[src/rtl/ibert_pkg.sv]
// Shared types and per-polynomial constants for the PRBS checker and its LFSR.
// No logic; no latency or backpressure of its own.
package ibert_pkg;

  typedef enum logic [2:0] {
    IDLE,
    SEED,
    VERIFY,
    LOCKED,
    DONE
  } state_t;

  typedef enum logic [1:0] {
    PRBS7  = 2'd0,
    PRBS9  = 2'd1,
    PRBS15 = 2'd2,
    PRBS23 = 2'd3
  } poly_t;

  localparam int LFSR_W     = 23;
  localparam int BLOCK_SIZE = 64;

  // Indexed by poly_t: register length and the second feedback tap.
  localparam logic [4:0] POLY_LEN [4] = '{5'd7, 5'd9, 5'd15, 5'd23};
  localparam logic [4:0] POLY_TAP [4] = '{5'd6, 5'd5, 5'd14, 5'd18};

  function automatic logic [31:0] sat_inc(input logic [31:0] v);
    return (v == 32'hFFFF_FFFF) ? v : v + 32'd1;
  endfunction

endpackage

[src/rtl/prbs_lfsr.sv]
// Poly-selectable 23-bit Fibonacci LFSR; load shifts in an external bit, shift free-runs.
// pred_bit is combinational from the register; no backpressure, caller qualifies load/shift.
module prbs_lfsr
  import ibert_pkg::*;
(
  input  logic  clock,
  input  logic  reset,
  input  poly_t poly,
  input  logic  load,
  input  logic  shift,
  input  logic  load_bit,
  output logic  pred_bit
);

  logic [LFSR_W-1:0] lfsr;

  // lfsr[0] holds the newest bit, so lfsr[k-1] is the bit k steps back.
  assign pred_bit = lfsr[POLY_LEN[poly] - 5'd1] ^ lfsr[POLY_TAP[poly] - 5'd1];

  always_ff @(posedge clock or posedge reset) begin
    if (reset) begin
      lfsr <= '0;
    end else if (load) begin
      lfsr <= {lfsr[LFSR_W-2:0], load_bit};
    end else if (shift) begin
      lfsr <= {lfsr[LFSR_W-2:0], pred_bit};
    end
  end

endmodule

[config.mk]
export PLATFORM = ihp-sg13g2
export DESIGN_NAME = prbs_lfsr
export DESIGN_NICKNAME = d
export VERILOG_FILES = /design/src/rtl/ibert_pkg.sv /design/src/rtl/prbs_lfsr.sv
export SDC_FILE = /design/constraint.sdc
export NUM_CORES = 1
export LEC_CHECK = 0
export ABC_AREA = 1
export BUFFER_PORTS_ARGS = -buffer_cell sg13g2_buf_2
export CAP_MARGIN = 20
export CORE_AREA = 35 35 98 101
export CTS_BUF_LIST = sg13g2_buf_8 sg13g2_buf_16
export DETAILED_ROUTE_END_ITERATION = 10
export DIE_AREA = 0 0 133 136
export GPL_TIMING_DRIVEN = 0
export PLACE_DENSITY = 0.76
export SLEW_MARGIN = 25
export SYNTH_ARGS = -nofsm -noshare
export SYNTH_HDL_FRONTEND = slang
export SYNTH_SLANG_ARGS = --single-unit
[constraint.sdc]
create_clock -name clock -period 0.85 [get_ports clock]
set_clock_uncertainty 0.15 [all_clocks]
set_input_delay 0.17 -clock clock [delete_from_list [all_inputs] [get_ports clock]]
set_output_delay 0.17 -clock clock [all_outputs]
set_load 0.005 [all_outputs]
[ihp-sg13g2_excerpts/config.mk]
# From ihp-sg13g2/config.mk (excerpt)
# A value set with ?= is a default, which the design's own settings replace.
export DONT_USE_CELLS += \
sg13g2_lgcp_1 \
sg13g2_sighold \
sg13g2_slgcp_1 \
sg13g2_dfrbp_2
export IO_PLACER_V ?= Metal2
export IO_PLACER_H ?= Metal3
export CORE_MARGIN ?= 17.5
export PLACE_DENSITY ?= 0.65
export MIN_ROUTING_LAYER    ?= Metal2
export MAX_ROUTING_LAYER    ?= Metal5
[ihp-sg13g2_excerpts/tech.lef]
# From ihp-sg13g2/lef/sg13g2_tech.lef (excerpt)
LAYER Metal2
  TYPE ROUTING ;
  DIRECTION VERTICAL ;
  PITCH 0.48 ;
  WIDTH 0.20 ;
END Metal2
LAYER Metal3
  TYPE ROUTING ;
  DIRECTION HORIZONTAL ;
  PITCH 0.42 ;
  WIDTH 0.20 ;
END Metal3
LAYER Metal4
  TYPE ROUTING ;
  DIRECTION VERTICAL ;
  PITCH 0.48 ;
  WIDTH 0.20 ;
END Metal4
LAYER Metal5
  TYPE ROUTING ;
  DIRECTION HORIZONTAL ;
  PITCH 0.42 ;
  WIDTH 0.20 ;
END Metal5
# From ihp-sg13g2/lef/sg13g2_stdcell.lef (excerpt)
SITE CoreSite
  CLASS CORE ;
  SIZE 0.48 BY 3.78 ;
END CoreSite
[ihp-sg13g2_excerpts/setRC.tcl]
# From ihp-sg13g2/setRC.tcl (excerpt)
# Resistance in kohm and capacitance in pF, per um of wire. Final timing uses extracted values instead.
set_layer_rc -layer Metal2 -resistance 2.53519E-03 -capacitance 1.69121E-04
set_layer_rc -layer Metal3 -resistance 1.54329E-03 -capacitance 1.82832E-04
set_layer_rc -layer Metal4 -resistance 6.31424E-04 -capacitance 1.66454E-04
set_layer_rc -layer Metal5 -resistance 6.84051E-04 -capacitance 8.57431E-05
set_wire_rc -signal -resistance 2.07259E-03 -capacitance 1.73072E-04
set_wire_rc -clock -resistance 2.48603E-03 -capacitance 1.44812E-04
[ihp-sg13g2_excerpts/cells.lib]
/* An excerpt, not the whole library; the values are those that the flow read. Cells: for some kinds
   of gate, the type with the most instances after synthesis (run 1). Some cells of the worst setup
   path after layout (run 1) are included. Some of that path's arcs have their delay table, in full.
   Other cells, attributes and tables are omitted. */
/* ihp-sg13g2/lib/sg13g2_stdcell_typ_1p20V_25C.lib */
library (sg13g2_stdcell_typ_1p20V_25C) {
  delay_model : table_lookup;
  capacitive_load_unit (1,pf);
  leakage_power_unit : "1pW";
  time_unit : "1ns";
  voltage_unit : "1V";
  nom_temperature : 25;
  nom_voltage : 1.2;
  operating_conditions (sg13g2_stdcell_typ_1p20V_25C) {
    process : 1;
    temperature : 25;
    voltage : 1.2;
  }
  lu_table_template (TIMING_DELAY_7x7ds1) {
    variable_1 : input_net_transition;
    variable_2 : total_output_net_capacitance;
  }
  cell (sg13g2_and2_1) {
    area : 9.072;
    pin (X) {
      direction : "output";
      function : "(A*B)";
      max_capacitance : 0.3;
      timing () {
        related_pin : "B";
        timing_sense : positive_unate;
        timing_type : combinational;
        cell_fall (TIMING_DELAY_7x7ds1) {
          index_1 ("0.0186, 0.0966, 0.174, 0.3294, 0.6408, 1.263, 2.5074");
          index_2 ("0.001, 0.0234, 0.039, 0.0648, 0.108, 0.18, 0.3");
          values ( \
            "0.0614448, 0.117965, 0.153018, 0.210706, 0.306659, 0.466508, 0.732921", \
            "0.0973659, 0.155017, 0.190214, 0.247848, 0.344, 0.503835, 0.770086", \
            "0.120862, 0.179861, 0.215178, 0.272913, 0.36892, 0.528953, 0.795142", \
            "0.154212, 0.216689, 0.252002, 0.309939, 0.406068, 0.566132, 0.832455", \
            "0.199945, 0.269128, 0.304506, 0.362277, 0.458214, 0.618285, 0.88465", \
            "0.256306, 0.336777, 0.373573, 0.431159, 0.526749, 0.68673, 0.952606", \
            "0.325908, 0.424188, 0.463893, 0.524454, 0.62005, 0.77953, 1.04597" \
          );
        }
      }
    }
    pin (A) {
      direction : "input";
      capacitance : 0.00254256;
      rise_capacitance : 0.00254437;
      fall_capacitance : 0.00254074;
    }
    pin (B) {
      direction : "input";
      capacitance : 0.00253612;
      rise_capacitance : 0.0025895;
      fall_capacitance : 0.00248274;
    }
  }
  cell (sg13g2_buf_2) {
    area : 9.072;
    pin (X) {
      direction : "output";
      function : "A";
      max_capacitance : 0.6;
      timing () {
        related_pin : "A";
        timing_sense : positive_unate;
        timing_type : combinational;
        cell_fall (TIMING_DELAY_7x7ds1) {
          index_1 ("0.0186, 0.0966, 0.174, 0.3294, 0.6408, 1.263, 2.5074");
          index_2 ("0.001, 0.0468, 0.078, 0.1296, 0.216, 0.36, 0.6");
          values ( \
            "0.0610477, 0.122568, 0.157706, 0.215185, 0.311077, 0.470558, 0.736255", \
            "0.0973287, 0.160149, 0.195372, 0.252816, 0.348678, 0.508213, 0.773823", \
            "0.121182, 0.185907, 0.221283, 0.278717, 0.374545, 0.533945, 0.799671", \
            "0.154834, 0.224317, 0.259635, 0.317004, 0.4127, 0.572011, 0.837483", \
            "0.200369, 0.278554, 0.314848, 0.371552, 0.466412, 0.625818, 0.890958", \
            "0.25536, 0.348347, 0.386094, 0.442896, 0.537948, 0.696205, 0.961124", \
            "0.323575, 0.436744, 0.478766, 0.539276, 0.635419, 0.794093, 1.05872" \
          );
        }
      }
    }
    pin (A) {
      direction : "input";
      capacitance : 0.00261926;
      rise_capacitance : 0.002663;
      fall_capacitance : 0.00257552;
    }
  }
  cell (sg13g2_dfrbpq_1) {
    area : 48.9888;
    cell_leakage_power : 510.516;
    pin (Q) {
      direction : "output";
      function : "IQ";
      max_capacitance : 0.3;
    }
    pin (CLK) {
      direction : "input";
      capacitance : 0.00276968;
      rise_capacitance : 0.00296935;
      fall_capacitance : 0.00253673;
    }
    pin (D) {
      direction : "input";
      capacitance : 0.00141962;
      rise_capacitance : 0.00140953;
      fall_capacitance : 0.00142972;
    }
    pin (RESET_B) {
      direction : "input";
      capacitance : 0.00508666;
      rise_capacitance : 0.00509659;
      fall_capacitance : 0.00507838;
    }
    ff (IQ,IQN) {
      clear : "RESET_B'";
      clocked_on : "CLK";
      next_state : "D";
    }
  }
  cell (sg13g2_inv_1) {
    area : 5.4432;
    cell_leakage_power : 63.0032;
    pin (Y) {
      direction : "output";
      function : "!(A)";
      max_capacitance : 0.3;
    }
    pin (A) {
      direction : "input";
      capacitance : 0.00286745;
      rise_capacitance : 0.0029192;
      fall_capacitance : 0.00281571;
    }
  }
  cell (sg13g2_mux2_2) {
    area : 19.9584;
    cell_leakage_power : 309.292;
    pin (X) {
      direction : "output";
      function : "(!S*A0)+(S*A1)";
      max_capacitance : 0.6;
    }
    pin (A0) {
      direction : "input";
      capacitance : 0.00277208;
      rise_capacitance : 0.00281155;
      fall_capacitance : 0.0027326;
    }
    pin (A1) {
      direction : "input";
      capacitance : 0.00287527;
      rise_capacitance : 0.00291488;
      fall_capacitance : 0.00283566;
    }
    pin (S) {
      direction : "input";
      capacitance : 0.00504218;
      rise_capacitance : 0.0050886;
      fall_capacitance : 0.00499575;
    }
  }
  cell (sg13g2_nand2_1) {
    area : 7.2576;
    cell_leakage_power : 81.2456;
    pin (Y) {
      direction : "output";
      function : "!(A*B)";
      max_capacitance : 0.3;
      timing () {
        related_pin : "A";
        timing_sense : negative_unate;
        timing_type : combinational;
        cell_rise (TIMING_DELAY_7x7ds1) {
          index_1 ("0.0186, 0.0966, 0.174, 0.3294, 0.6408, 1.263, 2.5074");
          index_2 ("0.001, 0.0234, 0.039, 0.0648, 0.108, 0.18, 0.3");
          values ( \
            "0.022718, 0.0868603, 0.130096, 0.20142, 0.320847, 0.520133, 0.85146", \
            "0.0437056, 0.129513, 0.174291, 0.246105, 0.365471, 0.565524, 0.89649", \
            "0.0541793, 0.163308, 0.213434, 0.287968, 0.407899, 0.606988, 0.938816", \
            "0.0673349, 0.215685, 0.278617, 0.36541, 0.493274, 0.695091, 1.0268", \
            "0.0822709, 0.29173, 0.37664, 0.49014, 0.644312, 0.865312, 1.20561", \
            "0.0964593, 0.388683, 0.511224, 0.665425, 0.871485, 1.1448, 1.53076", \
            "0.10454, 0.507495, 0.681373, 0.905076, 1.19194, 1.56387, 2.05647" \
          );
        }
      }
    }
    pin (A) {
      direction : "input";
      capacitance : 0.00288593;
      rise_capacitance : 0.00292764;
      fall_capacitance : 0.00284422;
    }
    pin (B) {
      direction : "input";
      capacitance : 0.00297812;
      rise_capacitance : 0.00309603;
      fall_capacitance : 0.0028602;
    }
  }
  cell (sg13g2_xor2_1) {
    area : 14.5152;
    cell_leakage_power : 184.817;
    pin (X) {
      direction : "output";
      function : "(A^B)";
      max_capacitance : 0.3;
    }
    pin (A) {
      direction : "input";
      capacitance : 0.00574527;
      rise_capacitance : 0.00581365;
      fall_capacitance : 0.00567688;
    }
    pin (B) {
      direction : "input";
      capacitance : 0.00513561;
      rise_capacitance : 0.00521677;
      fall_capacitance : 0.00505445;
    }
  }
}
The excerpt's cells in the synthesized netlist (run 1):

Cells by type
* dfrbpq_1: number 23, area 1126.7 µm²
* mux2_2: number 9, area 179.6 µm²
* nand2_1: number 6, area 43.5 µm²
* inv_1: number 6, area 32.7 µm²
* xor2_1: number 3, area 43.5 µm²
* and2_1: number 1, area 9.1 µm²
* types not in the excerpt (12): number 29, area 404.6 µm²
* total: number 77, area 1839.8 µm²

Cell delays on the worst setup path of the routed design (run 1):

With extracted wires. A load is pins plus wire; the timer also models wire resistance, so a delay can differ from the table's value at that load.

* path kind: flip-flop to output port
* launch clock arrival: 0.1403 ns

Arcs
* dfrbpq_2: timing arc CLK to Q, edges rise to fall, input wire delay 0.0000 ns, slew at the input 0.0257 ns, load capacitance 0.0158 pF, cell delay 0.1903 ns
* xor2_1: timing arc A to X, edges fall to fall, input wire delay 0.0002 ns, slew at the input 0.0372 ns, load capacitance 0.0054 pF, cell delay 0.1068 ns
* nand2_1: timing arc A to Y, edges fall to rise, input wire delay 0.0001 ns, slew at the input 0.0543 ns, load capacitance 0.0044 pF, cell delay 0.0436 ns
* nand3_1: timing arc A to Y, edges rise to fall, input wire delay 0.0000 ns, slew at the input 0.0342 ns, load capacitance 0.0095 pF, cell delay 0.1017 ns
* and2_1: timing arc B to X, edges fall to fall, input wire delay 0.0001 ns, slew at the input 0.0999 ns, load capacitance 0.0044 pF, cell delay 0.1070 ns
* buf_2: timing arc A to X, edges fall to fall, input wire delay 0.0001 ns, slew at the input 0.0264 ns, load capacitance 0.0093 pF, cell delay 0.0757 ns

* arrival time: 0.7660 ns
* required time: 0.5300 ns
* setup slack: -0.2360 ns

==> results.toml, run 1 <==
[run_status]
outcome = "finished, violations left"
violations = "negative setup slack"

[global_route]
grt_max_degree = 9
grt_pass1_vias = 657
antenna_found_initial = 0
grt.total_usage = 0.0229
grt_overflow = 0
grt_pass1_wl_um = 4330

[worst_hold_path]
hold_class = "in2reg"

[yosys]
synth_most_common_cell = "dfrbpq_1"
synth_top_cell_area_share = 0.612
syn_area_um2 = 1840
synthTopCellsByArea = "dfrbpq_1 61%, mux2_2 9.8%, mux2_1 6.9%"
synth_top_flop_cell = "dfrbpq_1"
avgSynthCellArea_um2 = 23.9
syn_inst = 77
synth.area.mux_share = 0.167
synthSimpleGateAreaFrac = 0.0907
synth_comb_area_leader = "multiplexers"
synth-warning-count = 1
synth-xor-area-share = 0.0237
synth_common_cells = "23 x dfrbpq_1, 9 x mux2_2, 7 x mux2_1"
yosysTopAreaCell = "dfrbpq_1"
synth-seq-cells = 23
synth-compound-area-share = 0.0384
synth-seq-area-share = 0.612
ys_types = 18
synth_fp_nets = 84

[placed_design]
gp_congestion = 0.453
dp_slack_ps = -576
dp.cells = 91
dp_hpwl_um = 1890
io_buffers = 7

[critical_path]
slowest_delay_ps = 190
path_delay_family = "simple AND/OR/NAND/NOR gates"
crit_required_ps = 530
end_kind = "primary output"
cp-start-kind = "register"
worstPathArrival_ps = 770
cp_num_buf_inv = 1
cp_cell_sequence = "xor2_1, nand2_1, nand3_1, and2_1, buf_2"
path_max_fanout = 2
worst-setup-path-type = "reg2out"
cp_slowest_cell = "dfrbpq_2"

[clock_network]
cts_root_buffer = "buf_8"
cts_tree = "done"
clkTransAtPathRegs_ps = 30
clockBufferDepth = 2
worstSkewPairLatency_ps = 140
cts.sinks = 23
htreeDepth = 2
cts_buffers = 5

[die]
dieArea_um2 = 18100
die_h_um = 136
core_area_um2 = 3800
rows = 16
fp.dieW_um = 133
num_io_pins = 8
floorplan.initialDensity = 0.484
taps = 0

[drt]
vias = 626
first_pass_iters = 4
totalWireLength_um = 2880
ant_nets = 0
vias_per_cell = 5.74
drc = 0
wl_per_cell_um = 26.4
drt-initial-drc-count = 18

[timing]
tightest_slew_ps = 172
clock.fmax_ghz = 0.921
hold_viol_final = 0
rsz0062_at_grt = "yes"
worst_slack_ps = -236
setup_violations = 8
drv_fanout = 0
min_period_ps = 1090
post-route-period-util = 1.28
maxSlewViolCount = 0
max_slew_margin = 0.932

[finish]
drive_gt1_frac = 0.450
diodes = 0
seq_area_um2 = 1140
area_growth_pct = 26.6
post-route-util = 0.613
nets = 117
fin_cells = 109
largest_reg_flops = 23
largest-register = "lfsr"
fillCellCount = 176
reg_top3 = "lfsr: 23 flops"
multi_input_area_um2 = 591

[power_and_ir_drop]
p_per_area_nw_per_um2 = 1400
p_total_uw = 3270
ir_drop_mv = 7.33
p_leak_uw = 0.116

[job]
cap_violations = 0
what timing repair did:
| item | in CTS | in global routing |
|---|---|---|
| setup endpoints to repair | 36 | 13 |
| pin swaps | 7 | 7 |
| gates resized for setup | 21 | 7 |
| hold endpoints to repair | 0 | 0 |
| hold buffers | 0 | 0 |
| setup buffers | 20 | 6 |
final cells by class:
cell class / count / share of cell area
clock inverter: 1 / 0.00234
multi-input combinational: 45 / 0.254
timing repair buffer: 26 / 0.148
clock buffer: 5 / 0.0506
inverter: 6 / 0.0164
buffer: 3 / 0.0397
sequential: 23 / 0.489
layout by cell type (no fill, tap or decap):
cell type  count
nor2_1         2
nor2b_1        1
nor2_2         2
mux2_1         7
buf_8          8
nand2_1        5
mux2_2         9
and2_1         1
inv_1          4
buf_1         11
inv_2          3
dfrbpq_2       7
xor2_1         3
buf_4          1
o21ai_1        3
a22oi_1        1
nand3_1        4
nand2_2        4
a21oi_1        2
buf_2         10
buf_16         4
dfrbpq_1      16
a21oi_2        1
where the power goes:
group	switching, uW	total (uW)	internal [uW]
clock network	258	694	437
registers	125	2060	1930
logic	185	516	332
worst paths after layout:
| path | cells after the start | from | slack [ps] | to |
|---|---|---|---|---|
| worst max register to register | 6 | lfsr[5]$_DFFE_PP0P_ | -50 | lfsr[0]$_DFFE_PP0P_ |
| worst min register to register | 2 | lfsr[16]$_DFFE_PP0P_ | 140 | lfsr[16]$_DFFE_PP0P_ |
| min in group asynchronous | 3 | reset | 270 | lfsr[14]$_DFFE_PP0P_ |
| worst max-delay path | 5 | lfsr[5]$_DFFE_PP0P_ | -240 | pred_bit |
| max in group asynchronous | 4 | reset | 70 | lfsr[13]$_DFFE_PP0P_ |
| worst min-delay path | 4 | load | 80 | lfsr[0]$_DFFE_PP0P_ |
through the flow:
stage / hold slack, ps / cell area [um2] / setup TNS [ps]
2_1_floorplan: 118 / 1840 / 0
5_1_grt: 80.9 / 2330 / -541
6_report: 82.2 / 2330 / -371
3_5_place_dp: 136 / 1960 / -9790
3_3_place_gp: 130 / 1910 / -1160
4_1_cts: 66.7 / 2280 / -381
worst min-delay path: stages:
cell and delay, ps:
buf_16 50, nor2b_1 30, nand3_1 40, nand2_1 50
kinds of logic after synthesis:
kind of cell	count (synthesis)
AOI/OAI and AO/OA	7
xor gates and xnor gates	3
buffers and inverters	9
DFF	23
muxes	16
and+or+nand+nor	19
per-layer routing:
layer,part of all wire,track usage,vias up,routed length [um]
Metal1,-,-,338,-
Metal2,0.64,0.0649,288,1840
Metal3,0.36,0.0307,0,1040
Metal4,0,0,0,0
Metal5,0,0,-,0
(Power assumes the default switching activity.)
==> run 2, diff against run 1 <==
--- a/config.mk
+++ b/config.mk
@@ -13,7 +13,7 @@
 export DETAILED_ROUTE_END_ITERATION = 10
 export DIE_AREA = 0 0 133 136
 export GPL_TIMING_DRIVEN = 0
-export PLACE_DENSITY = 0.76
+export PLACE_DENSITY = 0.7
 export SLEW_MARGIN = 25
 export SYNTH_ARGS = -nofsm -noshare
 export SYNTH_HDL_FRONTEND = slang
==> run 2 against run 1 <==
Against the previous run:
- the run still ends with negative setup slack unresolved
- sequential share of layout area about the same
- sequential power barely moved
- die area did not move
- utilization shrank 0.14 points
- global-route usage about the same
- combinational power grew 7.2%
==> results.toml, run 2 (synthesis results as in run 1) <==
[worst_hold_path]
hold_class = "in2reg"

[power_and_ir_drop]
p_per_area_nw_per_um2 = 1420
ir_drop_mv = 9.87
p_total_uw = 3300
p_leak_uw = 0.114

[global_route]
antenna_found_initial = 0
grt_overflow = 0
grt.total_usage = 0.0227
grt_pass1_vias = 682
grt_pass1_wl_um = 4380
grt_max_degree = 9

[placed_design]
gp_congestion = 0.477
dp_hpwl_um = 1980
io_buffers = 7
place_area_um2 = 1960
dp.cells = 91

[timing]
worst_slack_ps = -254
rsz0062_at_grt = "yes"
min_period_ps = 1100
max_slew_margin = 0.906
tightest_slew_ps = 236
post-route-period-util = 1.30
hold_viol_final = 0
maxSlewViolCount = 0
clock.fmax_ghz = 0.906
drv_fanout = 0
setup_violations = 5

[die]
rows = 16
core_area_um2 = 3800
taps = 0
fp.dieW_um = 133
floorplan.initialDensity = 0.484
num_io_pins = 8
dieArea_um2 = 18100
die_h_um = 136

[finish]
fillCellCount = 184
reg_top3 = "lfsr: 23 flops"
seq_area_um2 = 1140
diodes = 0
multi_input_area_um2 = 599
area_growth_pct = 26.3
largest_reg_flops = 23
final_cell_mix = "17 x dfrbpq_1, 12 x buf_1, 9 x buf_8, 9 x mux2_2"
fin_cells = 107
drive_gt1_frac = 0.430
design_area_um2 = 2320
largest-register = "lfsr"
layout_commonest_cell = "dfrbpq_1"
nets = 115

[critical_path]
cp_num_buf_inv = 1
cp_cell_sequence = "xor2_1, nand2_1, nand3_1, and2_1, buf_2"
worstPathArrival_ps = 780
cp-start-kind = "register"
end_kind = "primary output"
slowest_delay_ps = 190
path_delay_family = "simple AND/OR/NAND/NOR gates"
path_max_fanout = 2
cp_slowest_cell = "dfrbpq_2"
crit_required_ps = 530
worst-setup-path-type = "reg2out"

[drt]
wl_per_cell_um = 27.3
ant_nets = 0
drt-initial-drc-count = 18
drc = 0
vias = 619
first_pass_iters = 4
totalWireLength_um = 2920
vias_per_cell = 5.79

[clock_network]
htreeDepth = 2
cts_buffers = 5
cts_tree = "done"
cts_root_buffer = "buf_8"
cts.sinks = 23
clockBufferDepth = 2
clkTransAtPathRegs_ps = 30
worstSkewPairLatency_ps = 140

[run_status]
violations = "negative setup slack"
outcome = "finished, violations left"

[job]
cap_violations = 0
run 2: cell type report:
class,count,area share
clock inverters,1,0.00234
flip-flops and latches,23,0.489
multi-input cells,45,0.258
inverters,6,0.0164
plain buffers,3,0.0398
repair buffers,24,0.144
clock buffers,5,0.0507
run 2: worst min-delay path, delay by kind of cell:
family | cells | cell delay [ps]
buffers and inverters | 1 | 50
and+or+nand+nor | 1 | 40
AOI/OAI and AO/OA | 1 | 60
run 2: metal layers:
metal	wire length [um]	part of all wire	vias up	global-route usage
Metal2	1740	0.60	276	0.0581
Metal1	-	-	336	-
Metal3	1150	0.39	7	0.0356
Metal4	27	0.0093	0	0
Metal5	0	0	-	0
run 2: timing repair:
item / CTS / global route
hold buffers: 0 / 0
pin swaps: 4 / 4
setup endpoints to repair: 21 / 15
setup buffers: 8 / 2
hold endpoints to repair: 0 / 0
gates resized for setup: 20 / 6
run 2: path summary, 6_finish.rpt:
kind | depth (start not counted) | endpoint | slack [ps] | start
min in group asynchronous | 3 | lfsr[3]$_DFFE_PP0P_ | 180 | reset
max | 5 | pred_bit | -250 | lfsr[17]$_DFFE_PP0P_
max reg2reg | 6 | lfsr[0]$_DFFE_PP0P_ | -60 | lfsr[17]$_DFFE_PP0P_
max in group asynchronous | 4 | lfsr[8]$_DFFE_PP0P_ | 60 | reset
min | 3 | lfsr[0]$_DFFE_PP0P_ | 90 | load_bit
min reg2reg | 2 | lfsr[9]$_DFFE_PP0P_ | 150 | lfsr[9]$_DFFE_PP0P_
run 2: per-stage QoR:
step	util	TNS, ps	hold slack (ps)	setup WS (ps)
finish	0.611	-342	93.5	-254
global route	0.611	-525	104	-317
CTS	0.595	-245	75.6	-224
detailed placement	0.514	-9260	134	-609
global placement	0.501	-1100	128	-89.4
floorplan	-	0	118	38.9
run 2: power by group:
group / switching [uW] / internal (uW)
clock network: 264 / 437
registers: 119 / 1930
logic: 214 / 338
